--- src/rtl/fft_frame_scheduler.sv ---
// ---------------------------------------------------------------------------
// fft_frame_scheduler
//
// Shares a single FFT core between a TX requester (inverse transforms) and
// an RX requester (forward transforms). Each frame is arbitrated, announced
// to the core with a config word carrying the direction bit, then streamed
// through with a locally regenerated tlast. A small tag FIFO remembers the
// direction of every frame in flight, so results coming back from the core
// are steered to the requester that owns them, in order.
//
// Optional feature macro: FFT_SCHED_STATS_EN (adds frame/error counters).
//
// Ports
//   aclk, areset                 clock, synchronous active-high reset
//   tx_s_* / rx_s_*              AXI-S frame inputs from TX / RX chains
//   core_cfg_*                   config word to the core
//   core_s_*                     sample stream to the core
//   core_m_*                     result stream from the core
//   tx_m_* / rx_m_*              result streams to TX / RX chains
//   frame_err                    pulse: source tlast disagreed with count
//   busy                         FSM not idle or frames still in flight
//   tx_frames, rx_frames,        (FFT_SCHED_STATS_EN only) output frame
//   err_count                    counters and saturating error counter
// ---------------------------------------------------------------------------
module fft_frame_scheduler #(
    parameter int          NFFT        = 64,
    parameter logic [23:0] CFG_BASE    = 24'h10_8404,
    parameter int          FWD_INV_BIT = 0,
    parameter int          TAG_DEPTH   = 4
) (
    input  logic        aclk,
    input  logic        areset,
    input  logic [31:0] tx_s_tdata,
    input  logic        tx_s_tvalid,
    input  logic        tx_s_tlast,
    output logic        tx_s_tready,
    input  logic [31:0] rx_s_tdata,
    input  logic        rx_s_tvalid,
    input  logic        rx_s_tlast,
    output logic        rx_s_tready,
    output logic [23:0] core_cfg_tdata,
    output logic        core_cfg_tvalid,
    input  logic        core_cfg_tready,
    output logic [31:0] core_s_tdata,
    output logic        core_s_tvalid,
    output logic        core_s_tlast,
    input  logic        core_s_tready,
    input  logic [31:0] core_m_tdata,
    input  logic        core_m_tvalid,
    input  logic        core_m_tlast,
    output logic        core_m_tready,
    output logic [31:0] tx_m_tdata,
    output logic        tx_m_tvalid,
    output logic        tx_m_tlast,
    input  logic        tx_m_tready,
    output logic [31:0] rx_m_tdata,
    output logic        rx_m_tvalid,
    output logic        rx_m_tlast,
    input  logic        rx_m_tready,
    output logic        frame_err,
    output logic        busy
`ifdef FFT_SCHED_STATS_EN
    ,
    output logic [15:0] tx_frames,
    output logic [15:0] rx_frames,
    output logic [7:0]  err_count
`endif
);

    localparam int CW = $clog2(NFFT);
    localparam int AW = $clog2(TAG_DEPTH);

    typedef enum logic [1:0] {S_IDLE, S_CFG, S_STREAM} state_t;

    // Direction encoding used for grant and tags: 0 = TX, 1 = RX.
    state_t          r_state;
    logic            r_grant;
    logic            r_rr;
    logic [CW-1:0]   r_count;
    logic            r_cfg_valid;
    logic            r_frame_err;

    logic            r_tag_mem [TAG_DEPTH];
    logic [AW-1:0]   r_wr_ptr;
    logic [AW-1:0]   r_rd_ptr;
    logic [AW:0]     r_tag_cnt;

    logic            w_tag_empty;
    logic            w_tag_full;
    logic            w_head;
    logic            w_streaming;
    logic [31:0]     w_src_tdata;
    logic            w_src_tvalid;
    logic            w_src_tlast;
    logic            w_last_beat;
    logic            w_s_hs;
    logic            w_cfg_hs;
    logic            w_pop;

    assign w_tag_empty  = (r_tag_cnt == '0);
    assign w_tag_full   = (r_tag_cnt == (AW+1)'(TAG_DEPTH));
    assign w_head       = r_tag_mem[r_rd_ptr];
    assign w_streaming  = (r_state == S_STREAM);

    // Granted source selection; the source tlast is only used for checking.
    assign w_src_tdata  = r_grant ? rx_s_tdata  : tx_s_tdata;
    assign w_src_tvalid = r_grant ? rx_s_tvalid : tx_s_tvalid;
    assign w_src_tlast  = r_grant ? rx_s_tlast  : tx_s_tlast;
    assign w_last_beat  = (r_count == CW'(NFFT-1));

    assign core_s_tdata  = w_src_tdata;
    assign core_s_tvalid = w_streaming & w_src_tvalid;
    assign core_s_tlast  = w_streaming & w_last_beat;
    assign tx_s_tready   = w_streaming & ~r_grant & core_s_tready;
    assign rx_s_tready   = w_streaming &  r_grant & core_s_tready;

    assign w_s_hs   = core_s_tvalid & core_s_tready;
    assign w_cfg_hs = r_cfg_valid & core_cfg_tready;

    // Config word: base pattern with the direction bit substituted.
    generate
        for (genvar gi = 0; gi < 24; gi++) begin : g_cfg
            if (gi == FWD_INV_BIT) begin : g_dir
                assign core_cfg_tdata[gi] = r_grant;
            end else begin : g_base
                assign core_cfg_tdata[gi] = CFG_BASE[gi];
            end
        end
    endgenerate
    assign core_cfg_tvalid = r_cfg_valid;

    // Result routing is independent of the FSM. With no tag there is no
    // owner for the data, so the core is stalled rather than drained.
    assign tx_m_tdata    = core_m_tdata;
    assign rx_m_tdata    = core_m_tdata;
    assign tx_m_tlast    = core_m_tlast;
    assign rx_m_tlast    = core_m_tlast;
    assign tx_m_tvalid   = core_m_tvalid & ~w_tag_empty & ~w_head;
    assign rx_m_tvalid   = core_m_tvalid & ~w_tag_empty &  w_head;
    assign core_m_tready = ~w_tag_empty & (w_head ? rx_m_tready : tx_m_tready);
    assign w_pop         = core_m_tvalid & core_m_tready & core_m_tlast;

    assign frame_err = r_frame_err;
    assign busy      = (r_state != S_IDLE) | ~w_tag_empty;

    always_ff @(posedge aclk) begin
        if (areset) begin
            r_state     <= S_IDLE;
            r_grant     <= 1'b0;
            r_rr        <= 1'b0;
            r_count     <= '0;
            r_cfg_valid <= 1'b0;
            r_frame_err <= 1'b0;
        end else begin
            r_frame_err <= w_s_hs & (w_src_tlast != w_last_beat);
            case (r_state)
                S_IDLE: begin
                    if (!w_tag_full && (tx_s_tvalid || rx_s_tvalid)) begin
                        if (tx_s_tvalid && rx_s_tvalid) begin
                            r_grant <= r_rr;
                            r_rr    <= ~r_rr;
                        end else begin
                            r_grant <= rx_s_tvalid;
                        end
                        r_count     <= '0;
                        r_cfg_valid <= 1'b1;
                        r_state     <= S_CFG;
                    end
                end
                S_CFG: begin
                    if (w_cfg_hs) begin
                        r_cfg_valid <= 1'b0;
                        r_count     <= '0;
                        r_state     <= S_STREAM;
                    end
                end
                S_STREAM: begin
                    // The count parks at NFFT-1; it is cleared on the next grant.
                    if (w_s_hs) begin
                        if (w_last_beat) begin
                            r_state <= S_IDLE;
                        end else begin
                            r_count <= r_count + 1'b1;
                        end
                    end
                end
                default: r_state <= S_IDLE;
            endcase
        end
    end

    // Tag storage. A push only happens from CFG, which is entered only when
    // the FIFO has room, so no overflow guard is needed here.
    always_ff @(posedge aclk) begin
        if (w_cfg_hs) begin
            r_tag_mem[r_wr_ptr] <= r_grant;
        end
    end

    always_ff @(posedge aclk) begin
        if (areset) begin
            r_wr_ptr  <= '0;
            r_rd_ptr  <= '0;
            r_tag_cnt <= '0;
        end else begin
            if (w_cfg_hs) begin
                r_wr_ptr <= r_wr_ptr + 1'b1;
            end
            if (w_pop) begin
                r_rd_ptr <= r_rd_ptr + 1'b1;
            end
            case ({w_cfg_hs, w_pop})
                2'b10:   r_tag_cnt <= r_tag_cnt + 1'b1;
                2'b01:   r_tag_cnt <= r_tag_cnt - 1'b1;
                default: r_tag_cnt <= r_tag_cnt;
            endcase
        end
    end

`ifdef FFT_SCHED_STATS_EN
    logic [15:0] r_tx_frames;
    logic [15:0] r_rx_frames;
    logic [7:0]  r_err_count;

    always_ff @(posedge aclk) begin
        if (areset) begin
            r_tx_frames <= '0;
            r_rx_frames <= '0;
            r_err_count <= '0;
        end else begin
            if (tx_m_tvalid && tx_m_tready && core_m_tlast) begin
                r_tx_frames <= r_tx_frames + 1'b1;
            end
            if (rx_m_tvalid && rx_m_tready && core_m_tlast) begin
                r_rx_frames <= r_rx_frames + 1'b1;
            end
            if (r_frame_err && (r_err_count != 8'hFF)) begin
                r_err_count <= r_err_count + 1'b1;
            end
        end
    end

    assign tx_frames = r_tx_frames;
    assign rx_frames = r_rx_frames;
    assign err_count = r_err_count;
`endif

endmodule
--- config.mk ---
export PLATFORM = ihp-sg13g2
export DESIGN_NAME = fft_frame_scheduler
export DESIGN_NICKNAME = d
export VERILOG_FILES = /design/src/rtl/fft_frame_scheduler.sv
export SDC_FILE = /design/constraint.sdc
export NUM_CORES = 1
export LEC_CHECK = 0
export BUFFER_PORTS_ARGS = -buffer_cell sg13g2_buf_2
export CAP_MARGIN = 20
export CELL_PAD_IN_SITES_DETAIL_PLACEMENT = 0
export CELL_PAD_IN_SITES_GLOBAL_PLACEMENT = 1
export CORE_MARGIN = 24
export CORE_UTILIZATION = 26
export CTS_BUF_LIST = sg13g2_buf_2 sg13g2_buf_4 sg13g2_buf_8
export DETAILED_ROUTE_END_ITERATION = 16
export PLACE_DENSITY = 0.9
export SLEW_MARGIN = 20
export SYNTH_ARGS = -nofsm -noshare
export SYNTH_HDL_FRONTEND = slang
export SYNTH_SLANG_ARGS = --single-unit
--- constraint.sdc ---
create_clock -name aclk -period 1.3 [get_ports aclk]
set_input_delay 0.325 -clock aclk [delete_from_list [all_inputs] [get_ports aclk]]
set_output_delay 0.325 -clock aclk [all_outputs]
set_load 0.005 [all_outputs]
--- ihp-sg13g2_excerpts/config.mk ---
# Excerpt of ihp-sg13g2/config.mk
# The design's config.mk overrides what is set with ?=.
export DONT_USE_CELLS += \
sg13g2_lgcp_1 \
sg13g2_sighold \
sg13g2_slgcp_1 \
sg13g2_dfrbp_2
export MIN_ROUTING_LAYER    ?= Metal2
export MAX_ROUTING_LAYER    ?= Metal5
--- ihp-sg13g2_excerpts/tech.lef ---
# Excerpt of ihp-sg13g2/lef/sg13g2_tech.lef
LAYER Metal2
  TYPE ROUTING ;
  DIRECTION VERTICAL ;
  PITCH 0.48 ;
  WIDTH 0.20 ;
END Metal2
LAYER Metal3
  TYPE ROUTING ;
  DIRECTION HORIZONTAL ;
  PITCH 0.42 ;
  WIDTH 0.20 ;
END Metal3
LAYER Metal4
  TYPE ROUTING ;
  DIRECTION VERTICAL ;
  PITCH 0.48 ;
  WIDTH 0.20 ;
END Metal4
LAYER Metal5
  TYPE ROUTING ;
  DIRECTION HORIZONTAL ;
  PITCH 0.42 ;
  WIDTH 0.20 ;
END Metal5
# Excerpt of ihp-sg13g2/lef/sg13g2_stdcell.lef
SITE CoreSite
  CLASS CORE ;
  SIZE 0.48 BY 3.78 ;
END CoreSite
--- ihp-sg13g2_excerpts/setRC.tcl ---
# Excerpt of ihp-sg13g2/setRC.tcl
# kohm/um and pF/um, for estimates until the routed wires are extracted.
set_layer_rc -layer Metal2 -resistance 2.53519E-03 -capacitance 1.69121E-04
set_layer_rc -layer Metal3 -resistance 1.54329E-03 -capacitance 1.82832E-04
set_layer_rc -layer Metal4 -resistance 6.31424E-04 -capacitance 1.66454E-04
set_layer_rc -layer Metal5 -resistance 6.84051E-04 -capacitance 8.57431E-05
set_wire_rc -signal -resistance 2.07259E-03 -capacitance 1.73072E-04
set_wire_rc -clock -resistance 2.48603E-03 -capacitance 1.44812E-04
--- ihp-sg13g2_excerpts/cells.lib ---
/* Parts of the Liberty data used for synthesis and timing (excerpt, values as in the source).
   Cells: for some kinds of gate, the type with the most total area after synthesis. Some cells of
   the worst setup path after layout are included. Some of that path's arcs have their delay table,
   with only the index points near the path's slews and loads. Where several tables fit an arc's
   edges, the slowest sets its delay; tables that set no delay on this path are left out. Everything
   else is left out. */
/* ihp-sg13g2/lib/sg13g2_stdcell_typ_1p20V_25C.lib */
library (sg13g2_stdcell_typ_1p20V_25C) {
  delay_model : table_lookup;
  capacitive_load_unit (1,pf);
  leakage_power_unit : "1pW";
  time_unit : "1ns";
  voltage_unit : "1V";
  nom_temperature : 25;
  nom_voltage : 1.2;
  operating_conditions (sg13g2_stdcell_typ_1p20V_25C) {
    process : 1;
    temperature : 25;
    voltage : 1.2;
  }
  lu_table_template (TIMING_DELAY_7x7ds1) {
    variable_1 : input_net_transition;
    variable_2 : total_output_net_capacitance;
  }
  cell (sg13g2_buf_1) {
    area : 7.2576;
    cell_leakage_power : 110.317;
    pin (X) {
      direction : "output";
      function : "A";
    }
    pin (A) {
      direction : "input";
      capacitance : 0.00226339;
    }
  }
  cell (sg13g2_buf_2) {
    area : 9.072;
    pin (X) {
      direction : "output";
      function : "A";
      timing () {
        related_pin : "A";
        timing_sense : positive_unate;
        timing_type : combinational;
        cell_rise (TIMING_DELAY_7x7ds1) {
          index_1 ("0.0186, 0.0966");
          index_2 ("0.001, 0.0468, 0.078");
          values ( \
            "0.0560683, 0.126202, 0.169967", \
            "0.0935084, 0.164723, 0.20844" \
          );
        }
      }
    }
    pin (A) {
      direction : "input";
      capacitance : 0.00261926;
    }
  }
  cell (sg13g2_dfrbpq_1) {
    area : 48.9888;
    cell_leakage_power : 510.516;
    pin (Q) {
      direction : "output";
      function : "IQ";
    }
    pin (CLK) {
      direction : "input";
      capacitance : 0.00276968;
    }
    pin (D) {
      direction : "input";
      capacitance : 0.00141962;
    }
    pin (RESET_B) {
      direction : "input";
      capacitance : 0.00508666;
    }
    ff (IQ,IQN) {
      clear : "RESET_B'";
      clocked_on : "CLK";
      next_state : "D";
    }
  }
  cell (sg13g2_dfrbpq_2) {
    area : 50.8032;
    pin (Q) {
      direction : "output";
      function : "IQ";
      timing () {
        related_pin : "CLK";
        timing_sense : non_unate;
        timing_type : rising_edge;
        cell_rise (TIMING_DELAY_7x7ds1) {
          index_1 ("0.0186, 0.0966, 0.174");
          index_2 ("0.001, 0.0468, 0.078");
          values ( \
            "0.167479, 0.239245, 0.282804", \
            "0.205028, 0.276785, 0.320311", \
            "0.230715, 0.302456, 0.345941" \
          );
        }
      }
    }
    pin (CLK) {
      direction : "input";
      capacitance : 0.00277906;
    }
    pin (D) {
      direction : "input";
      capacitance : 0.00142328;
    }
    pin (RESET_B) {
      direction : "input";
      capacitance : 0.00513072;
    }
    ff (IQ,IQN) {
      clear : "RESET_B'";
      clocked_on : "CLK";
      next_state : "D";
    }
  }
  cell (sg13g2_mux2_1) {
    area : 18.144;
    cell_leakage_power : 246.339;
    pin (X) {
      direction : "output";
      function : "(!S*A0)+(S*A1)";
    }
    pin (A0) {
      direction : "input";
      capacitance : 0.00278055;
    }
    pin (A1) {
      direction : "input";
      capacitance : 0.00288461;
    }
    pin (S) {
      direction : "input";
      capacitance : 0.00505031;
    }
  }
  cell (sg13g2_mux2_2) {
    area : 19.9584;
    pin (X) {
      direction : "output";
      function : "(!S*A0)+(S*A1)";
      timing () {
        related_pin : "S";
        timing_sense : negative_unate;
        timing_type : combinational;
        when : "(A0 * !A1)";
        cell_rise (TIMING_DELAY_7x7ds1) {
          index_1 ("0.0186, 0.0966, 0.174");
          index_2 ("0.001, 0.0468, 0.078");
          values ( \
            "0.127595, 0.205286, 0.249364", \
            "0.161034, 0.238787, 0.282912", \
            "0.181965, 0.259622, 0.303755" \
          );
        }
      }
    }
    pin (A0) {
      direction : "input";
      capacitance : 0.00277208;
    }
    pin (A1) {
      direction : "input";
      capacitance : 0.00287527;
    }
    pin (S) {
      direction : "input";
      capacitance : 0.00504218;
    }
  }
  cell (sg13g2_mux4_1) {
    area : 38.1024;
    pin (X) {
      direction : "output";
      function : "(A0*(!S0*!S1))+(A1*(S0*!S1))+(A2*(!S0*S1))+(A3*(S0*S1))";
      timing () {
        related_pin : "S0";
        timing_sense : negative_unate;
        timing_type : combinational;
        when : "(A2 * !A3 * S1)";
        cell_fall (TIMING_DELAY_7x7ds1) {
          index_1 ("0.0186, 0.0966, 0.174");
          index_2 ("0.001, 0.0234");
          values ( \
            "0.194835, 0.275779", \
            "0.234428, 0.315231", \
            "0.259685, 0.3404" \
          );
        }
      }
    }
    pin (A0) {
      direction : "input";
      capacitance : 0.0027824;
    }
    pin (A1) {
      direction : "input";
      capacitance : 0.00275974;
    }
    pin (A2) {
      direction : "input";
      capacitance : 0.00278105;
    }
    pin (A3) {
      direction : "input";
      capacitance : 0.00284281;
    }
    pin (S0) {
      direction : "input";
      capacitance : 0.00824878;
    }
    pin (S1) {
      direction : "input";
      capacitance : 0.00501805;
    }
  }
  cell (sg13g2_nor2_1) {
    area : 7.2576;
    cell_leakage_power : 82.9235;
    pin (Y) {
      direction : "output";
      function : "!(A+B)";
    }
    pin (A) {
      direction : "input";
      capacitance : 0.00304068;
    }
    pin (B) {
      direction : "input";
      capacitance : 0.00291906;
    }
  }
  cell (sg13g2_nor2b_2) {
    area : 12.7008;
    pin (Y) {
      direction : "output";
      function : "!(A+!B_N)";
      timing () {
        related_pin : "B_N";
        timing_sense : positive_unate;
        timing_type : combinational;
        cell_rise (TIMING_DELAY_7x7ds1) {
          index_1 ("0.0186, 0.0966");
          index_2 ("0.001, 0.0468");
          values ( \
            "0.0785573, 0.213982", \
            "0.116584, 0.252127" \
          );
        }
      }
    }
    pin (A) {
      direction : "input";
      capacitance : 0.00567165;
    }
    pin (B_N) {
      direction : "input";
      capacitance : 0.00268047;
    }
  }
}
After elaboration in Yosys (flattened, before gate mapping)
Memories as Yosys holds them, arrays and structs flattened. A register that Yosys moved wholly into a read port is not among the register bits.
Cells that the tools add are included.
{"block": "totals", "register_bits": 19, "ramBits": 4, "wordCells": 85, "mem_count": 1, "output_inout_bits": 132, "input_bits": 108, "latchBits": 0, "mem_bits_ro": 0}
{"memory": "r_tag_mem", "words": 4, "width": 1, "read_ports": 1, "rd_clocked_by_memory_dff": 1, "wr": 1, "line_no": "83", "text": "logic r_tag_mem [TAG_DEPTH];"}
{"block": "op_classes", "order_cmp": 0, "eq_ne": 12, "shift": 0, "multipliers": 0, "addsub": 5, "mux": 23, "div": 0, "n_reduce_logical": 15, "n_bitwise": 20}
{"cell": "32-bit two-way mux", "n": 1}
{"cell": "6-bit two-way mux", "n": 4}
{"cell": "6-bit one-hot mux with 3 select lines", "n": 1}
{"cell": "1-bit bitwise AND", "n": 15}
{"cell": "2-bit two-way mux", "n": 6}
{"cell": "1-bit two-way mux", "n": 8}
{"cell": "6-bit by 1-bit adder with 6-bit output (second input constant)", "n": 1}
{"cell": "6-bit equality test (second input constant)", "n": 1}
{"cell": "2-bit inequality test (second input constant)", "n": 3}
{"cell": "2-bit one-hot mux with 3 select lines", "n": 1}
{"cell": "3-bit one-hot mux with 2 select lines", "n": 1}
{"cell": "3-bit AND reduction", "n": 2}
{"cell": "2-bit nonzero test", "n": 3}
{"cell": "5-bit AND reduction", "n": 1}
{"cell": "2-bit by 1-bit adder with 2-bit output (second input constant)", "n": 2}
{"cell": "2-bit by 1-bit equality test with 1-bit output (second input constant)", "n": 2}
{"cell": "2-bit equality test (second input constant)", "n": 2}
{"cell": "2-bit by 1-bit inequality test with 1-bit output (second input constant)", "n": 2}
{"cell": "1-bit NOT", "n": 4}
{"cell": "4-bit AND reduction", "n": 1}
{"cell": "3-bit by 1-bit adder with 3-bit output (second input constant)", "n": 1}
{"cell": "3-bit equality test (second input constant)", "n": 1}
{"cell": "3-bit zero test", "n": 1}
{"cell": "3-bit nonzero test", "n": 1}
{"cell": "other kinds (9)", "n": 10}

Depth between registers and ports, before layout
{"block": "logic_depth", "word_depth": 7, "ltp_mapped": 7, "mapped_depth_nobuf": 5}

Worst setup path before layout
OpenSTA, ideal clock, no wires.
{"block": "synth_timing", "path_kind": "register -> output", "from": "reg r_grant", "to": "out core_s_tdata[28]", "arrival_time_ps": 853, "stages_incl_launch_ff": 5, "t_required_ps": 975, "n_path_buf": 3, "slack_ps": 122, "path_cell_list": "dfrbpq_1 > buf_8 > buf_1 > buf_1 > mux2_1"}
{"block": "synth_via", "elab_chain_cells": 1}
{"item": "from (decl)", "line_no": "77", "text": "logic r_grant;"}
{"item": "from (signal assigned)", "line_no": "160", "text": "r_grant <= r_rr;"}
{"item": "from (signal assigned)", "line_no": "163", "text": "r_grant <= rx_s_tvalid;"}
{"item": "32-bit two-way mux", "line_no": "106", "text": "assign w_src_tdata = r_grant ? rx_s_tdata : tx_s_tdata;"}
{"item": "to (decl)", "line_no": "44", "text": "output logic [31:0] core_s_tdata,"}
No other way between the ends.

Cells and area after synthesis, for the excerpt's cell types
{"lib_cell": "dfrbpq_1", "n": 25, "total_area_um2": 1224.7}
{"lib_cell": "buf_1", "n": 98, "total_area_um2": 711.2}
{"lib_cell": "mux2_1", "n": 39, "total_area_um2": 707.6}
{"lib_cell": "nor2_1", "n": 18, "total_area_um2": 130.6}
{"lib_cell": "mux4_1", "n": 1, "total_area_um2": 38.1}
{"lib_cell": "mux2_2", "n": 1, "total_area_um2": 20.0}
{"lib_cell": "nor2b_2", "n": 1, "total_area_um2": 12.7}
{"lib_cell": "other types (25)", "n": 95, "total_area_um2": 932.3}
{"lib_cell": "total", "n": 278, "total_area_um2": 3777.3}

Slew, load and delay along the final worst setup path
Loads are pin plus wire capacitance. Wire resistance can move a delay away from a plain table lookup.
{"block": "layout_path_start", "path_kind": "register -> output", "launch_clk_at_ns": 0.1909}
{"lib_cell": "dfrbpq_2", "arc": "CLK -> Q", "edge_in_out": "rise -> rise", "input_wire_delay_ns": 0.0000, "input_slew_ns": 0.0454, "load_pF": 0.0101, "cell_delay_ns": 0.1946}
{"lib_cell": "mux4_1", "arc": "S0 -> X", "edge_in_out": "rise -> fall", "input_wire_delay_ns": 0.0000, "input_slew_ns": 0.0349, "load_pF": 0.0095, "cell_delay_ns": 0.2338}
{"lib_cell": "mux2_2", "arc": "S -> X", "edge_in_out": "fall -> rise", "input_wire_delay_ns": 0.0001, "input_slew_ns": 0.0567, "load_pF": 0.0126, "cell_delay_ns": 0.1636}
{"lib_cell": "nor2b_2", "arc": "B_N -> Y", "edge_in_out": "rise -> rise", "input_wire_delay_ns": 0.0002, "input_slew_ns": 0.0453, "load_pF": 0.0036, "cell_delay_ns": 0.0992}
{"lib_cell": "buf_2", "arc": "A -> X", "edge_in_out": "rise -> rise", "input_wire_delay_ns": 0.0000, "input_slew_ns": 0.0365, "load_pF": 0.0085, "cell_delay_ns": 0.0761}
{"block": "layout_path_end", "arrival_time_ns": 0.9587, "t_required_ns": 0.9750, "slack_ns": 0.0163}

==> impl_metrics.ini <==
[detailed_routing]
drcViolationCount = 0
totalWireLength_um = 11100
top_layer = Metal4
wl_metal3_um = 4740
antenna_left = 0
drtIter0Drc = 91
num_vias = 1955
viasPerCell = 5.16
metal2_length_um = 6150
drtPass1Iterations = 4
routedWlPerCell_um = 29.4
metal4_length_um = 249

[logic_synthesis]
synth_mux_area_share_pct = 20.3
ys_seq_elements = 25
synthXorXnorAreaFrac_pct = 3.07
synth_comb_area_leader = buffers and inverters
synthSimpleGateAreaFrac_pct = 16.9
ys_seq_area_share_pct = 32.4
yosys.cell_types.count = 32
synthesis.area_sq_mm = 0.00378
synthTopCellsByArea = dfrbpq_1 (32%), buf_1 (19%), mux2_1 (19%), nor2_1 (3.5%), nand2_1 (2.7%)
netlist_instances = 278
yosys_warnings = 1
yosysTopAreaCell = dfrbpq_1
synth_compound_area_share_pct = 5.85
synth.avg_cell_area_sq_um = 13.6
synth_top_area_share_pct = 32.4

[sta]
slew_headroom_pct = 91.6
drv_fanout = 0
worst_pin_slew_ns = 0.212
rsz0062_at_grt = true
fin_skew_ns = 0.00424
max_freq_mhz = 779
hold_viol = 0
post-route-period-util_pct = 98.7
finalSetupViolations = 0
finalMaxSlewViolations = 0
setup_slack_ns = 0.0163
timing.final.crit_period_ns = 1.28

[floorplan]
start_util_pct = 26.8
core_sq_mm = 0.0141
ioPinCount = 240
tap_cells = 0
die_y_um = 169
dieArea_sq_mm = 0.0284
fp.dieW_um = 169
num_rows = 31

[cts]
cts_tree = built
clk_latency_ns = 0.19
clkTransAtPathRegs_ns = 0.05
clockBufferDepth = 2
numCtsBuffers = 5
cts_sinks = 25
htreeDepth = 2
cts-root-buf = buf_4

[status]
outcome = finished clean

[global_route]
grt_antenna_before_repair = 0
overflow = 0
grt_max_degree = 9
track_usage_pct = 5.00
grt_pass1_vias = 1961
grt_pass1_wl_um = 15500

[placed_design]
dp_slack_ns = 0.105
hpwl_um = 9840
gp_congestion = 0.600
io_buffer_count = 120

[power_and_ir_drop]
clockPowerShare_pct = 17.1
power_switching_mw = 0.375
vdd.ir_drop.worst_mv = 5.13
p_comb_share_pct = 23.1
power_frac_seq_pct = 59.8
swShare_pct = 20.3
pwr_density_cell_mw_per_mm2 = 384
p_int_mw = 1.47
p_leak_nw = 606

[setup_path]
cp-start-kind = register
required_ns = 0.98
crit_arrival_ns = 0.96
setup.worst_path.class = register to output pin
crit_path_max_fanout = 2
cp-end-kind = output pin

[cells_and_area]
antenna_cells = 0
fin_util_pct = 34.1
area_growth_pct = 27.3
fillers = 939
multiInputGateArea_sq_mm = 0.00175
regArea_sq_mm = 0.00123
fin_nets = 486
final_layout_size_suffix_gt1_share_pct = 37.2

[min_path]
hold_path_class = register to register

[flow_run]
maxCapViolations = 0
[through the flow]
stage          TNS [ns]  instances  power, mW  hold WS, ns  cell area, sq um
6_report              0        379       1.85        0.294              4810
2_1_floorplan         0        324       1.38        0.266              4110
3_5_place_dp          0        362       1.53        0.286              4620
3_3_place_gp          0        362       1.52        0.283              4620
5_1_grt         -0.0551        379       1.93        0.312              4810
4_1_cts         -0.0339        374       1.85        0.299              4760
[layout by cell type (no fill, tap or decap), drive strengths merged, types with 3 or more instances in the layout]
master,n
nand3,5
nor2,18
dfrbpq,25
nand2,14
nand2b,3
and2,6
a21oi,5
a22oi,7
mux2,40
nor3,4
or3,3
o21ai,8
inv,12
nor2b,6
tielo,19
xor2,3
tiehi,29
nand4,5
xnor2,5
buf,152
[registers in the layout, indices dropped and copies added (netlist names), named ones only]
name	cells
core_cfg_tvalid	1
frame_err	1
r_count	6
r_grant	1
r_rd_ptr	2
r_rr	1
r_state	2
r_tag_cnt	3
r_tag_mem	4
r_wr_ptr	2
[final cells by class]
cell class,instances,area share (%)
Inverter,9,1.02
Sequential cell,25,25.6
Timing Repair Buffer,147,27.8
Multi-Input combinational cell,142,36.5
Clock inverter,3,0.340
Tie cell,48,7.25
Clock buffer,5,1.51
[cells in the mapped netlist (all sizes together)]
cell type	n
a22oi	7
or2	1
or3	3
xnor2	5
xor2	3
nand3b	1
nand4	5
mux4	1
a21o	1
mux2	40
and3	2
a221oi	1
nor2	18
inv	9
nand2	14
a21oi	5
nor2b	6
o21ai	8
dfrbpq	25
nand2b	3
and2	6
or4	2
nand3	5
tiehi	1
tielo	1
nor4	1
buf	100
nor3	4
[worst max-delay path: stages (launching register included)]
cell and delay, ns:
dfrbpq_2 0.19, mux4_1 0.23, mux2_2 0.16, nor2b_2 0.10, buf_2 0.08
[power by group through the flow]
stage | clock network, mW | logic [mW] | registers (mW)
final | 0.316 | 0.426 | 1.11
after global routing | 0.357 | 0.469 | 1.11
after CTS | 0.329 | 0.419 | 1.11
after detailed placement | 0 | 0.412 | 1.12
after global placement | 0 | 0.405 | 1.12
after floorplan | 0 | 0.269 | 1.11
[routing by layer]
layer | track usage [%] | up-vias
Metal5 | 0 | -
Metal4 | 0.300 | 0
Metal3 | 7.58 | 39
Metal2 | 12.7 | 904
Metal1 | - | 1012
[cells by family after synthesis]
logic type                count (synthesis)
AOI/OAI and AO/OA                        22
other                                     2
DFF                                      25
muxes                                    41
and+or+nand+nor                          71
xor gates and xnor gates                  8
buffers and inverters                   109
[timing repair]
| action | in CTS | in global routing |
|---|---|---|
| hold buffers | 0 | 0 |
| endpoints found under the setup margin | 28 | 7 |
| resized for setup | 6 | 4 |
| setup buffers | 4 | 5 |
| pin swaps | 2 | 1 |
[worst paths after layout]
path / start / to / slack, ns / cells after the start
hold reg to reg: r_count[5] / r_count[5] / 0.29 / 2
hold / removal: r_count[5] / r_count[5] / 0.29 / 2
setup / recovery: register / core_m_tready / 0.02 / 4
setup reg to reg: register / r_tag_cnt[2] / 0.10 / 6
No activity file was read; power rests on OpenSTA's default activity.
